$ cat config.mk
export PLATFORM = ihp-sg13g2
export DESIGN_NAME = belt_warn_annunciator
export DESIGN_NICKNAME = d
export VERILOG_FILES = /design/src/rtl/belt_warn_pkg.sv /design/src/rtl/belt_warn_annunciator_debounce.sv /design/src/rtl/belt_warn_annunciator.sv
export SDC_FILE = /design/constraint.sdc
export NUM_CORES = 1
export LEC_CHECK = 0
export BUFFER_PORTS_ARGS = -buffer_cell sg13g2_buf_4
export CORE_MARGIN = 20
export CORE_UTILIZATION = 50
export CTS_BUF_LIST = sg13g2_buf_8
export CTS_CLUSTER_DIAMETER = 100
export CTS_CLUSTER_SIZE = 8
export DETAILED_ROUTE_END_ITERATION = 10
export PLACE_DENSITY = 0.75
export SYNTH_ARGS = -nofsm -noshare
export SYNTH_HDL_FRONTEND = slang
export SYNTH_SLANG_ARGS = --single-unit
$ cat constraint.sdc
create_clock -name Clk -period 1 [get_ports Clk]
set_input_delay 0.3 -clock Clk [delete_from_list [all_inputs] [get_ports Clk]]
set_output_delay 0.3 -clock Clk [all_outputs]
set_load 0.01 [all_outputs]
$ cat src/rtl/belt_warn_pkg.sv
// Shared constants for the seat-belt warning annunciator: FSM encoding,
// default timing parameters and a counter-width helper.
package belt_warn_pkg;

    localparam logic [1:0] ST_IDLE       = 2'd0;
    localparam logic [1:0] ST_WARN_BUZZ  = 2'd1;
    localparam logic [1:0] ST_WARN_QUIET = 2'd2;

    localparam int DEF_TICK_DIV    = 10;
    localparam int DEF_BLINK_TICKS = 5;
    localparam int DEF_BUZZ_TICKS  = 30;
    localparam int DEF_DEBOUNCE    = 4;

    // Bits needed to hold 0..max_val, never fewer than one.
    function automatic int cnt_width(input int max_val);
        return (max_val < 1) ? 1 : $clog2(max_val + 1);
    endfunction

endpackage

$ cat src/rtl/belt_warn_annunciator_debounce.sv
// Single-bit debouncer: the output follows the raw line only after it has
// disagreed for DEBOUNCE consecutive clock edges.
module belt_debounce
    import belt_warn_pkg::*;
#(
    parameter int DEBOUNCE = DEF_DEBOUNCE
) (
    input  logic Clk,
    input  logic Rst_n,
    input  logic raw,
    output logic deb
);

    localparam int CW = cnt_width(DEBOUNCE - 1);
    localparam logic [CW-1:0] CNT_LAST = CW'(DEBOUNCE - 1);

    logic [CW-1:0] cnt;

    always_ff @(posedge Clk or negedge Rst_n) begin
        if (!Rst_n) begin
            cnt <= '0;
            deb <= 1'b0;
        end else if (raw != deb) begin
            // The edge that would bring the count to DEBOUNCE flips the output.
            if (cnt == CNT_LAST) begin
                cnt <= '0;
                deb <= raw;
            end else begin
                cnt <= cnt + 1'b1;
            end
        end else begin
            cnt <= '0;
        end
    end

endmodule

$ cat src/rtl/belt_warn_annunciator.sv
// Seat-belt warning annunciator: debounced K/P/S sensors drive a blinking
// lamp, a time-limited buzzer and an activity flag.
module belt_warn_annunciator
    import belt_warn_pkg::*;
#(
    parameter int TICK_DIV    = DEF_TICK_DIV,
    parameter int BLINK_TICKS = DEF_BLINK_TICKS,
    parameter int BUZZ_TICKS  = DEF_BUZZ_TICKS,
    parameter int DEBOUNCE    = DEF_DEBOUNCE
) (
    input  logic Clk,
    input  logic Rst_n,
    input  logic K_s,
    input  logic P_s,
    input  logic S_s,
    output logic Lamp_s,
    output logic Buzz_s,
    output logic Active_s
);

    // state      | meaning
    // IDLE       | no warning, all outputs off, timebase stopped
    // WARN_BUZZ  | warning active, lamp blinking, buzzer on
    // WARN_QUIET | warning active, lamp blinking, buzzer done until re-armed

    localparam int PW = cnt_width(TICK_DIV - 1);
    localparam int LW = cnt_width(BLINK_TICKS - 1);
    localparam int BW = cnt_width(BUZZ_TICKS - 1);

    localparam logic [PW-1:0] PRESC_LAST = PW'(TICK_DIV - 1);
    localparam logic [LW-1:0] BLINK_LAST = LW'(BLINK_TICKS - 1);
    localparam logic [BW-1:0] BUZZ_LAST  = BW'(BUZZ_TICKS - 1);

    logic          k_d, p_d, s_d;
    logic          warn;
    logic          tick;
    logic [1:0]    state;
    logic [PW-1:0] presc;
    logic [LW-1:0] blink_cnt;
    logic [BW-1:0] buzz_cnt;
    logic          lamp_q, buzz_q;

    belt_debounce #(.DEBOUNCE(DEBOUNCE)) u_deb_k (.Clk(Clk), .Rst_n(Rst_n), .raw(K_s), .deb(k_d));
    belt_debounce #(.DEBOUNCE(DEBOUNCE)) u_deb_p (.Clk(Clk), .Rst_n(Rst_n), .raw(P_s), .deb(p_d));
    belt_debounce #(.DEBOUNCE(DEBOUNCE)) u_deb_s (.Clk(Clk), .Rst_n(Rst_n), .raw(S_s), .deb(s_d));

    assign warn = k_d & p_d & ~s_d;
    assign tick = (presc == PRESC_LAST);

    always_ff @(posedge Clk or negedge Rst_n) begin
        if (!Rst_n) begin
            state     <= ST_IDLE;
            presc     <= '0;
            blink_cnt <= '0;
            buzz_cnt  <= '0;
            lamp_q    <= 1'b0;
            buzz_q    <= 1'b0;
        end else begin
            case (state)
                ST_IDLE: begin
                    if (warn) begin
                        state     <= ST_WARN_BUZZ;
                        presc     <= '0;
                        blink_cnt <= '0;
                        buzz_cnt  <= '0;
                        lamp_q    <= 1'b1;
                        buzz_q    <= 1'b1;
                    end
                end
                ST_WARN_BUZZ, ST_WARN_QUIET: begin
                    // Loss of the warning condition overrides any timer event.
                    if (!warn) begin
                        state     <= ST_IDLE;
                        presc     <= '0;
                        blink_cnt <= '0;
                        buzz_cnt  <= '0;
                        lamp_q    <= 1'b0;
                        buzz_q    <= 1'b0;
                    end else begin
                        presc <= tick ? '0 : presc + 1'b1;
                        if (tick) begin
                            if (blink_cnt == BLINK_LAST) begin
                                blink_cnt <= '0;
                                lamp_q    <= ~lamp_q;
                            end else begin
                                blink_cnt <= blink_cnt + 1'b1;
                            end
                            if (state == ST_WARN_BUZZ) begin
                                if (buzz_cnt == BUZZ_LAST) begin
                                    state  <= ST_WARN_QUIET;
                                    buzz_q <= 1'b0;
                                end else begin
                                    buzz_cnt <= buzz_cnt + 1'b1;
                                end
                            end
                        end
                    end
                end
                default: begin
                    state  <= ST_IDLE;
                    lamp_q <= 1'b0;
                    buzz_q <= 1'b0;
                end
            endcase
        end
    end

    assign Lamp_s   = lamp_q;
    assign Buzz_s   = buzz_q;
    assign Active_s = (state != ST_IDLE);

endmodule

== Word level (Yosys, flattened, before mapping) ==
Index checks and enable logic that the tools add are counted.

* Flip-flop bits (word level): 25
* Bits of input ports: 5
* Output and inout port bits: 3
* Word-level logic and storage cells: 88

* Add/sub/neg operators: 6
* Equality and inequality tests: 17
* Multiplexer cells: 37
* Bitwise logic cells: 4
* Reductions and logical operators: 12

{| class="wikitable"
|+ Operators with widths
! kind !! count
|-
| two-way mux 5 bit || 5
|-
| two-way mux 2 bit || 11
|-
| inequality test 3 bit (second input constant) || 5
|-
| two-way mux 3 bit || 4
|-
| two-way mux 4 bit || 3
|-
| case mux 5 bit (2 select lines) || 1
|-
| == test 2 bit (second input constant) || 4
|-
| two-way mux 1 bit || 8
|-
| case mux 4 bit (2 select lines) || 1
|-
| AND reduction 2 bit || 4
|-
| adder 2 x 1 -> 2 bit (second input constant) || 3
|-
| case mux 3 bit (2 select lines) || 1
|-
| AND reduction 3 bit || 2
|-
| adder 5 x 1 -> 5 bit (second input constant) || 1
|-
| == test 5 bit (second input constant) || 1
|-
| AND reduction 5 bit || 1
|-
| adder 4 x 1 -> 4 bit (second input constant) || 1
|-
| == test 4 bit (second input constant) || 1
|-
| case mux 1 bit (2 select lines) || 2
|-
| case mux 2 bit (2 select lines) || 1
|-
| AND reduction 4 bit || 1
|-
| nonzero test 2 bit || 2
|-
| adder 3 x 1 -> 3 bit (second input constant) || 1
|-
| == test 3 bit (second input constant) || 1
|-
| other kinds (7) || 11
|}

== Logic depth before layout (Yosys ltp) ==
Gate-level depths: netlist of the first run.

* Depth after elaboration: 6
* Mapped depth: 7
* Depth with buffers taken out: 5

== Modules after synthesis ==
Synthesis of the first run repeated with hierarchy kept, for this count alone.

* Cells, all modules: 140
* Area, all modules: 2324.2 µm²

{| class="wikitable"
|+ Modules (own cells, without submodules)
! module !! instances !! cells an instance !! area an instance (µm²) !! sequential area each (µm²)
|-
| belt_warn_annunciator || 1 || 113 || 1665.6 || 734.8
|-
| belt_debounce || 3 || 9 || 219.5 || 147.0
|}

== Worst setup path after synthesis of the first run ==
OpenSTA, ideal clock, no wires.

* Path type: reg2reg
* From: register presc[0]
* To: register buzz_cnt[3]
* Setup time: 0.119 ns
* Arrival time: 0.889 ns
* Required time: 0.881 ns
* Path slack: -0.008 ns
* Cell stages (with the launch flop): 6
* Path buffers: 0
* Period minus slack after synthesis: 1.008 ns
* Path through: dfrbpq_1 > nand2b_1 > nor2_2 > nand2b_1 > a221oi_1 > a21o_1

* Word-level cells in the longest chain between the ends: 3

{| class="wikitable"
|+ RTL lines
! what !! RTL line !! text
|-
| start, declared || belt_warn_annunciator.sv:38 || <nowiki>logic [PW-1:0] presc;</nowiki>
|-
| start signal, assigned || belt_warn_annunciator.sv:80 || <nowiki>presc <= tick ? '0 : presc + 1'b1;</nowiki>
|-
| == test 4 bit || belt_warn_annunciator.sv:48 || <nowiki>assign tick = (presc == PRESC_LAST);</nowiki>
|-
| inequality test 3 bit (no line) || n/a ||
|-
| AND reduction 5 bit (no line) || n/a ||
|-
| end signal, assigned || belt_warn_annunciator.sv:93 || <nowiki>buzz_cnt <= buzz_cnt + 1'b1;</nowiki>
|-
| end, declared || belt_warn_annunciator.sv:40 || <nowiki>logic [BW-1:0] buzz_cnt;</nowiki>
|}

Every way passes these cells.
A chain may end at the register's enable or synchronous reset.

== Final worst setup path of the first run ==
* From: register u_deb_s.deb
* To: register blink_cnt[2]

* Word-level cells in the longest chain between the ends: 4
* Elaborated cells on any way between the ends: 7
* Those cells by class: eq/ne: 2; mux: 2; bitwise: 2; reduce/logical: 1

{| class="wikitable"
|+ RTL lines
! what !! RTL line !! text
|-
| start, declared || belt_warn_annunciator_debounce.sv:11 || <nowiki>output logic deb</nowiki>
|-
| start signal, assigned || belt_warn_annunciator_debounce.sv:27 || <nowiki>deb <= raw;</nowiki>
|-
| NOT 1 bit (*) || belt_warn_annunciator.sv:47 || <nowiki>assign warn = k_d & p_d & ~s_d;</nowiki>
|-
| bitwise AND 1 bit (*) || belt_warn_annunciator.sv:47 ||
|-
| inequality test 3 bit (no line) (tied with other cells) || n/a ||
|-
| AND reduction 3 bit (no line) / case mux 3 bit (2 select lines) (equally long branches) || n/a ||
|-
| end signal, assigned || belt_warn_annunciator.sv:86 || <nowiki>blink_cnt <= blink_cnt + 1'b1;</nowiki>
|-
| end, declared || belt_warn_annunciator.sv:39 || <nowiki>logic [LW-1:0] blink_cnt;</nowiki>
|}

Every way passes the cells marked *; elsewhere a longest branch is shown, timed or not.

==> run metrics, run 1 <==
Metal2 Track Usage GR 15.7%; Detail Route Antenna Nets 0; Clk Latency, worst-skew pair 0.14 ns; DR vias 1,231; Initial Utilization 53.0%; # port buffers 7; Final Instance Area 0.00294 mm2; die width 108 um; Overflow after GRT 0; fin cells 195; H-Tree Depth 2; share of cells above drive strength 1 25.6%; top-area cell type share of the netlist area 51.4%; final worst slack -0.0683 ns; largest net degree at the start of global routing 9; final WL 4.42 mm; # setup viols final 12; final core occ 68.0%; vias in the first global route 1,149; die area 0.0116 mm2; Place WS -0.0926 ns; ant diodes 0; synth top area cells dfrbpq_1 (51%), o21ai_1 (6.7%), nand2_1 (4.4%), xnor2_1 (4.4%), a21oi_1 (4.4%); most crowded layer after global routing Metal2; drt first pass iters 4; CP required 1.02 ns; CP Class flop to flop; most frequent cell after synthesis dfrbpq_1; CTS tree done; YS warnings 1; Clk pwr share 18.8%; DRT iter0 DRCs 107; total CTS buffers 5; Residual DRC 0; failing checks negative setup slack; # IOs 8; Placed Area 0.00261 mm2; n_taps 0; GP Congestion 0.472; Gate power share 27.9%; Avg Vias per Cell 6.31; fin nets 202; post-synth cell types 29; Crit Path Max Fanout 4; Final min period 1.07 ns; Final Hold Fails 0; worst hold path type flop to flop; Crit. End Element flop; outcome finished, violations left; Max Freq 0.936 GHz; Internal 2450 uW; initial antenna violation count 0; clock-pin slew on the worst setup and hold paths 0.03 ns; Max Slew Vio Count 0; Arr. time, crit path 1.09 ns; Leak 0.104 uW; syn_nets 142; sequential-to-total area share from yosys stat 51.4%; Clock Skews 0.00217 ns; core box area 0.00432 mm2; Seq pwr share 53.4%; peak supply drop 14.9 mV; Metal3 Use GR 7.74%; Detailed Place HPWL 3.04 mm; Root Driver buf_8; Die H 108 um; P_sw 763 uW; synth cell count leaders dfrbpq_1 (24), o21ai_1 (17), nand2_1 (14); top_reg_cell synth dfrbpq_1; final period utilization 107%; Avg Cell Area, Syn 16.7 um2; # placed instances 175; Post-Syn Area 0.00229 mm2; synthesis-stage register bit count 24; max-fanout violation count 0; CTS max path bufs 2; PwrDens 1090 mW/mm2; Area growth syn-to-layout 28.4%; CP startpoint kind flop; Mapped Cells 137; WHS 0.280 ns; RSZ-0062 raised after global routing yes; sw frac 23.8%; wire per inst 22.7 um; max_slew headroom 91.1%; worst slew pin tran 0.224 ns; max-cap violations 0; first-pass GRT wire length 6.95 mm; area leader, netlist dfrbpq_1; Global Route Metal4 Usage 0%; Total GRT Usage 5.61%; clk sinks 24; Site Rows 17
-- cell usage in the layout (no fill, tap or decap), drive strengths merged --
cell     n
buf     61
xor2     1
nand4    3
mux2     4
nor2b    4
nor4     3
or4      1
a221oi   1
dfrbpq  24
nand2b   5
inv     10
nand3b   2
and2     2
and3     2
nor2    13
nor3     2
o21ai   17
xnor2    7
a22oi    2
a21o     3
nand3    3
nand2   14
a21oi   11
-- per-stage QoR --
stage,total power [uW],setup TNS (ns)
global placement,2410,-0.00356
detailed placement,2450,-0.414
global route,3360,-1.70
finish,3210,-0.544
CTS,3150,-0.289
floorplan,2150,0
-- worst max-delay path, cell delays in order, from the launching register on --
cell and delay, ns:
dfrbpq_1 0.17, nand3b_1 0.16, buf_1 0.12, a21o_2 0.17
buf_2 0.09, buf_2 0.08, o21ai_1 0.09, o21ai_1 0.07
-- flip-flops by register name, indices dropped and copies added (netlist names) --
| signal | count |
|---|---|
| Buzz_s | 1 |
| u_deb_s.cnt | 2 |
| buzz_cnt | 5 |
| u_deb_p.cnt | 2 |
| presc | 4 |
| u_deb_p.deb | 1 |
| blink_cnt | 3 |
| u_deb_s.deb | 1 |
| u_deb_k.cnt | 2 |
| state | 1 |
| u_deb_k.deb | 1 |
| Lamp_s | 1 |
-- cells by family after synthesis --
family | after synthesis | synth area share (%)
DFF | 24 | 51.4
and+or+nand+nor | 54 | 21.5
muxes | 4 | 3.25
xor gates and xnor gates | 8 | 5.08
AOI/OAI and AO/OA | 34 | 14.4
buffers and inverters | 13 | 4.44
-- power groups by stage --
stage	logic [uW]	registers [uW]	clock network [uW]
after global routing	978	1730	653
after floorplan	423	1730	0
after global placement	709	1700	0
after detailed placement	740	1710	0
after CTS	824	1710	610
final	895	1710	603
-- final timing paths --
| check | slack [ns] | from | depth (start not counted) | endpoint |
|---|---|---|---|---|
| worst max register to register | -0.07 | u_deb_s.deb | 7 | blink_cnt[2] |
| min in group asynchronous | 0.37 | Rst_n | 1 | buzz_cnt[4] |
| worst min register to register | 0.28 | u_deb_s.cnt[0] | 1 | u_deb_s.cnt[0] |
| worst max-delay path | -0.07 | u_deb_s.deb | 7 | blink_cnt[2] |
| worst min-delay path | 0.28 | u_deb_s.cnt[0] | 1 | u_deb_s.cnt[0] |
| max in group asynchronous | 0.43 | Rst_n | 2 | presc[2] |
-- timing repair --
item	4_1_cts	5_1_grt
cloned	0	0
gates resized for setup	16	12
setup buffers	9	6
pin swaps	13	14
endpoints found under the setup margin	13	15
hold buffers	0	0
-- metal layers --
metal | routed length [um] | share of wire, %
Metal3 | 1590 | 36
Metal4 | 349 | 7.9
Metal2 | 2460 | 56
Metal5 | 22 | 0.50
-- area by class of cell --
cell class	instances	area, um2
multi-input combinational	100	1080
inverter	10	54.4
fill	220	1380
sequential	24	1180
timing repair buffer	56	501
clock buffer	5	118
(Power assumes the default switching activity.)
==> run 2: changes to the inputs <==
--- a/config.mk
+++ b/config.mk
@@ -12,7 +12,7 @@
 export CTS_CLUSTER_DIAMETER = 100
 export CTS_CLUSTER_SIZE = 8
 export DETAILED_ROUTE_END_ITERATION = 10
-export PLACE_DENSITY = 0.75
+export PLACE_DENSITY = 0.72
 export SYNTH_ARGS = -nofsm -noshare
 export SYNTH_HDL_FRONTEND = slang
 export SYNTH_SLANG_ARGS = --single-unit
==> constraint.sdc (replaced) <==
create_clock -name Clk -period 0.99 [get_ports Clk]
set_input_delay 0.297 -clock Clk [delete_from_list [all_inputs] [get_ports Clk]]
set_output_delay 0.297 -clock Clk [all_outputs]
set_load 0.01 [all_outputs]
==> run 2 against run 1 <==
The run still ends with negative setup slack unresolved. Flip-flop and latch count did not move. Sequential power barely moved. Utilization fell by 1.3 points. Clock-buffer cell count did not move. Worst hold slack got worse by 0.0028 ns. First-iteration DRC count fell by 40%. Final cell count fell by 1.5%.
==> run metrics, run 2 (same netlist as run 1, synthesis figures left out) <==
outcome finished, violations left; failing checks negative setup slack; n_taps 0 (unchanged); worst hold path type flop to flop; Crit. Startpoint u_deb_s.deb; Avg Vias per Cell 5.95 (-5.7%); Internal 2450 uW (+0.19%); max_slew headroom 93.4% (+2.3 points); CTS max path bufs 2 (unchanged); die area 0.0116 mm2 (unchanged); Residual DRC 0 (unchanged); # IOs 8 (unchanged); drt first pass iters 4 (unchanged); Post-CTS Hold Buffers 0 (unchanged); first-pass GRT wire length 6.60 mm (-5.0%); CTS tree done; Clock Skews 0.00514 ns (+0.00297 ns); PwrDens 1120 mW/mm2 (+2.7%); Global Route Metal4 Usage 0.129% (+0.13 points); P_sw 784 uW (+2.8%); H-Tree Depth 2 (unchanged); CP Class flop to flop; ant diodes 0 (unchanged); clk sinks 24 (unchanged); clock-pin slew on the worst setup and hold paths 0.03 ns (about the same); sw frac 24.2% (+0.47 points); peak supply drop 8.94 mV (-40%); wire per inst 22.0 um (-3.1%); Initial Utilization 53.0% (unchanged); r2r startpoint u_deb_s.deb; Clk pwr share 20.1% (+1.3 points); final worst slack -0.0613 ns (+0.00706 ns); Clk Latency, worst-skew pair 0.15 ns (about the same); fin nets 196 (-3.0%); RSZ-0062 raised after global routing yes; Arr. time, crit path 1.08 ns (about the same); Leak 0.107 uW (+2.8%); Final min period 1.05 ns (-0.0171 ns); Max Slew Vio Count 0 (unchanged); Total GRT Usage 5.38% (-0.23 points); Area growth syn-to-layout 26.0%; Post-Route Setup TNS -0.412 ns (+0.131 ns); fin cells 192 (-1.5%); Detailed Place HPWL 3.02 mm (-0.61%); GP Congestion 0.464 (-1.6%); CP required 1.02 ns (about the same); # placed instances 176 (+0.57%); die width 108 um (unchanged); Crit Path Max Fanout 4 (unchanged); total CTS buffers 5 (unchanged); Final Hold Fails 0 (unchanged); max-fanout violation count 0 (unchanged); Crit. End Element flop; max reg flops 5 (unchanged); Gate power share 26.8% (-1.1 points); initial antenna violation count 0 (unchanged); DR vias 1,143 (-7.1%); # setup viols final 10 (-2); # port buffers 7 (unchanged); share of cells above drive strength 1 23.4% (-2.2 points); Root Driver buf_8; final period utilization 106% (-0.64 points); vias in the first global route 1,078 (-6.2%); most frequent cells in the layout buf_1 (31), dfrbpq_1 (20), o21ai_1 (17), nand2_1 (14), inv_1 (13); final WL 4.22 mm (-4.6%); largest net degree at the start of global routing 9 (unchanged); worst slew pin tran 0.166 ns (-0.0575 ns); most crowded layer after global routing Metal2; Overflow after GRT 0 (unchanged); Die H 108 um (unchanged); core box area 0.00432 mm2 (unchanged); DRT iter0 DRCs 64 (-40%); WHS 0.277 ns (-0.00280 ns); CP startpoint kind flop; Detail Route Antenna Nets 0 (unchanged); Max Freq 0.951 GHz (+1.6%); Metal2 Track Usage GR 15.5% (-0.26 points); min-delay src u_deb_p.cnt[0]; Biggest register buzz_cnt; max-cap violations 0 (unchanged); Site Rows 17 (unchanged); Metal3 Use GR 7.03% (-0.71 points); Seq pwr share 53.1% (-0.3 points); Layout fillers 210 (-4.5%); Largest regs buzz_cnt (5), presc (4), blink_cnt (3); most common cell after layout, fill and taps aside buf_1
==> run 2: routing by layer <==
metal	up-vias	routed length [um]
Metal3	46	1510
Metal4	0	230
Metal1	598	-
Metal5	-	0
Metal2	499	2480
==> run 2: area by class of cell <==
class / instances / area (um2) / share of cell area, %
multi-input combinational: 100 / 1070 / 37.1
clock buffer: 5 / 118 / 4.09
inverter: 10 / 54.4 / 1.89
timing repair buffer: 50 / 441 / 15.3
sequential: 24 / 1180 / 41.0
clock inverter: 3 / 16.3 / 0.566
==> run 2: worst max-delay path: stages (launching register included) <==
cell and delay, ns:
dfrbpq_1 0.18, nand3b_1 0.16, buf_1 0.11, mux2_1 0.14, a221oi_1 0.13, buf_2 0.15
o21ai_1 0.07
==> run 2: worst paths after layout <==
kind / end / slack, ns / depth (start not counted)
min in group asynchronous: buzz_cnt[3] / 0.37 / 1
max in group asynchronous: presc[2] / 0.42 / 2
worst max-delay path: buzz_cnt[4] / -0.06 / 6
worst max register to register: buzz_cnt[4] / -0.06 / 6
worst min-delay path: u_deb_p.cnt[0] / 0.28 / 1
worst min register to register: u_deb_p.cnt[0] / 0.28 / 1
==> run 2: timing repair <==
item | 4_1_cts | 5_1_grt
setup buffers | 3 | 8
gates cloned | 0 | 0
pin swaps | 3 | 16
setup endpoints to repair | 11 | 15
resized for setup | 5 | 19
==> run 2: power by group through the flow <==
stage          Sequential (uW)  Combinational [uW]  Clock, uW
3_5_place_dp              1730                 743          0
2_1_floorplan             1750                 427          0
4_1_cts                   1720                 781        659
6_report                  1720                 868        649
5_1_grt                   1740                 942        704
3_3_place_gp              1720                 712          0
==> run 2: through the flow <==
stage | area, um2 | utilization (%) | worst slack (ns) | power [uW]
floorplan | 2290 | - | -0.00518 | 2170
global placement | 2610 | 60.5 | 0.000612 | 2440
detailed placement | 2610 | 60.5 | -0.0463 | 2470
CTS | 2780 | 64.5 | -0.0234 | 3160
global route | 2880 | 66.8 | -0.120 | 3380
finish | 2880 | 66.8 | -0.0613 | 3240
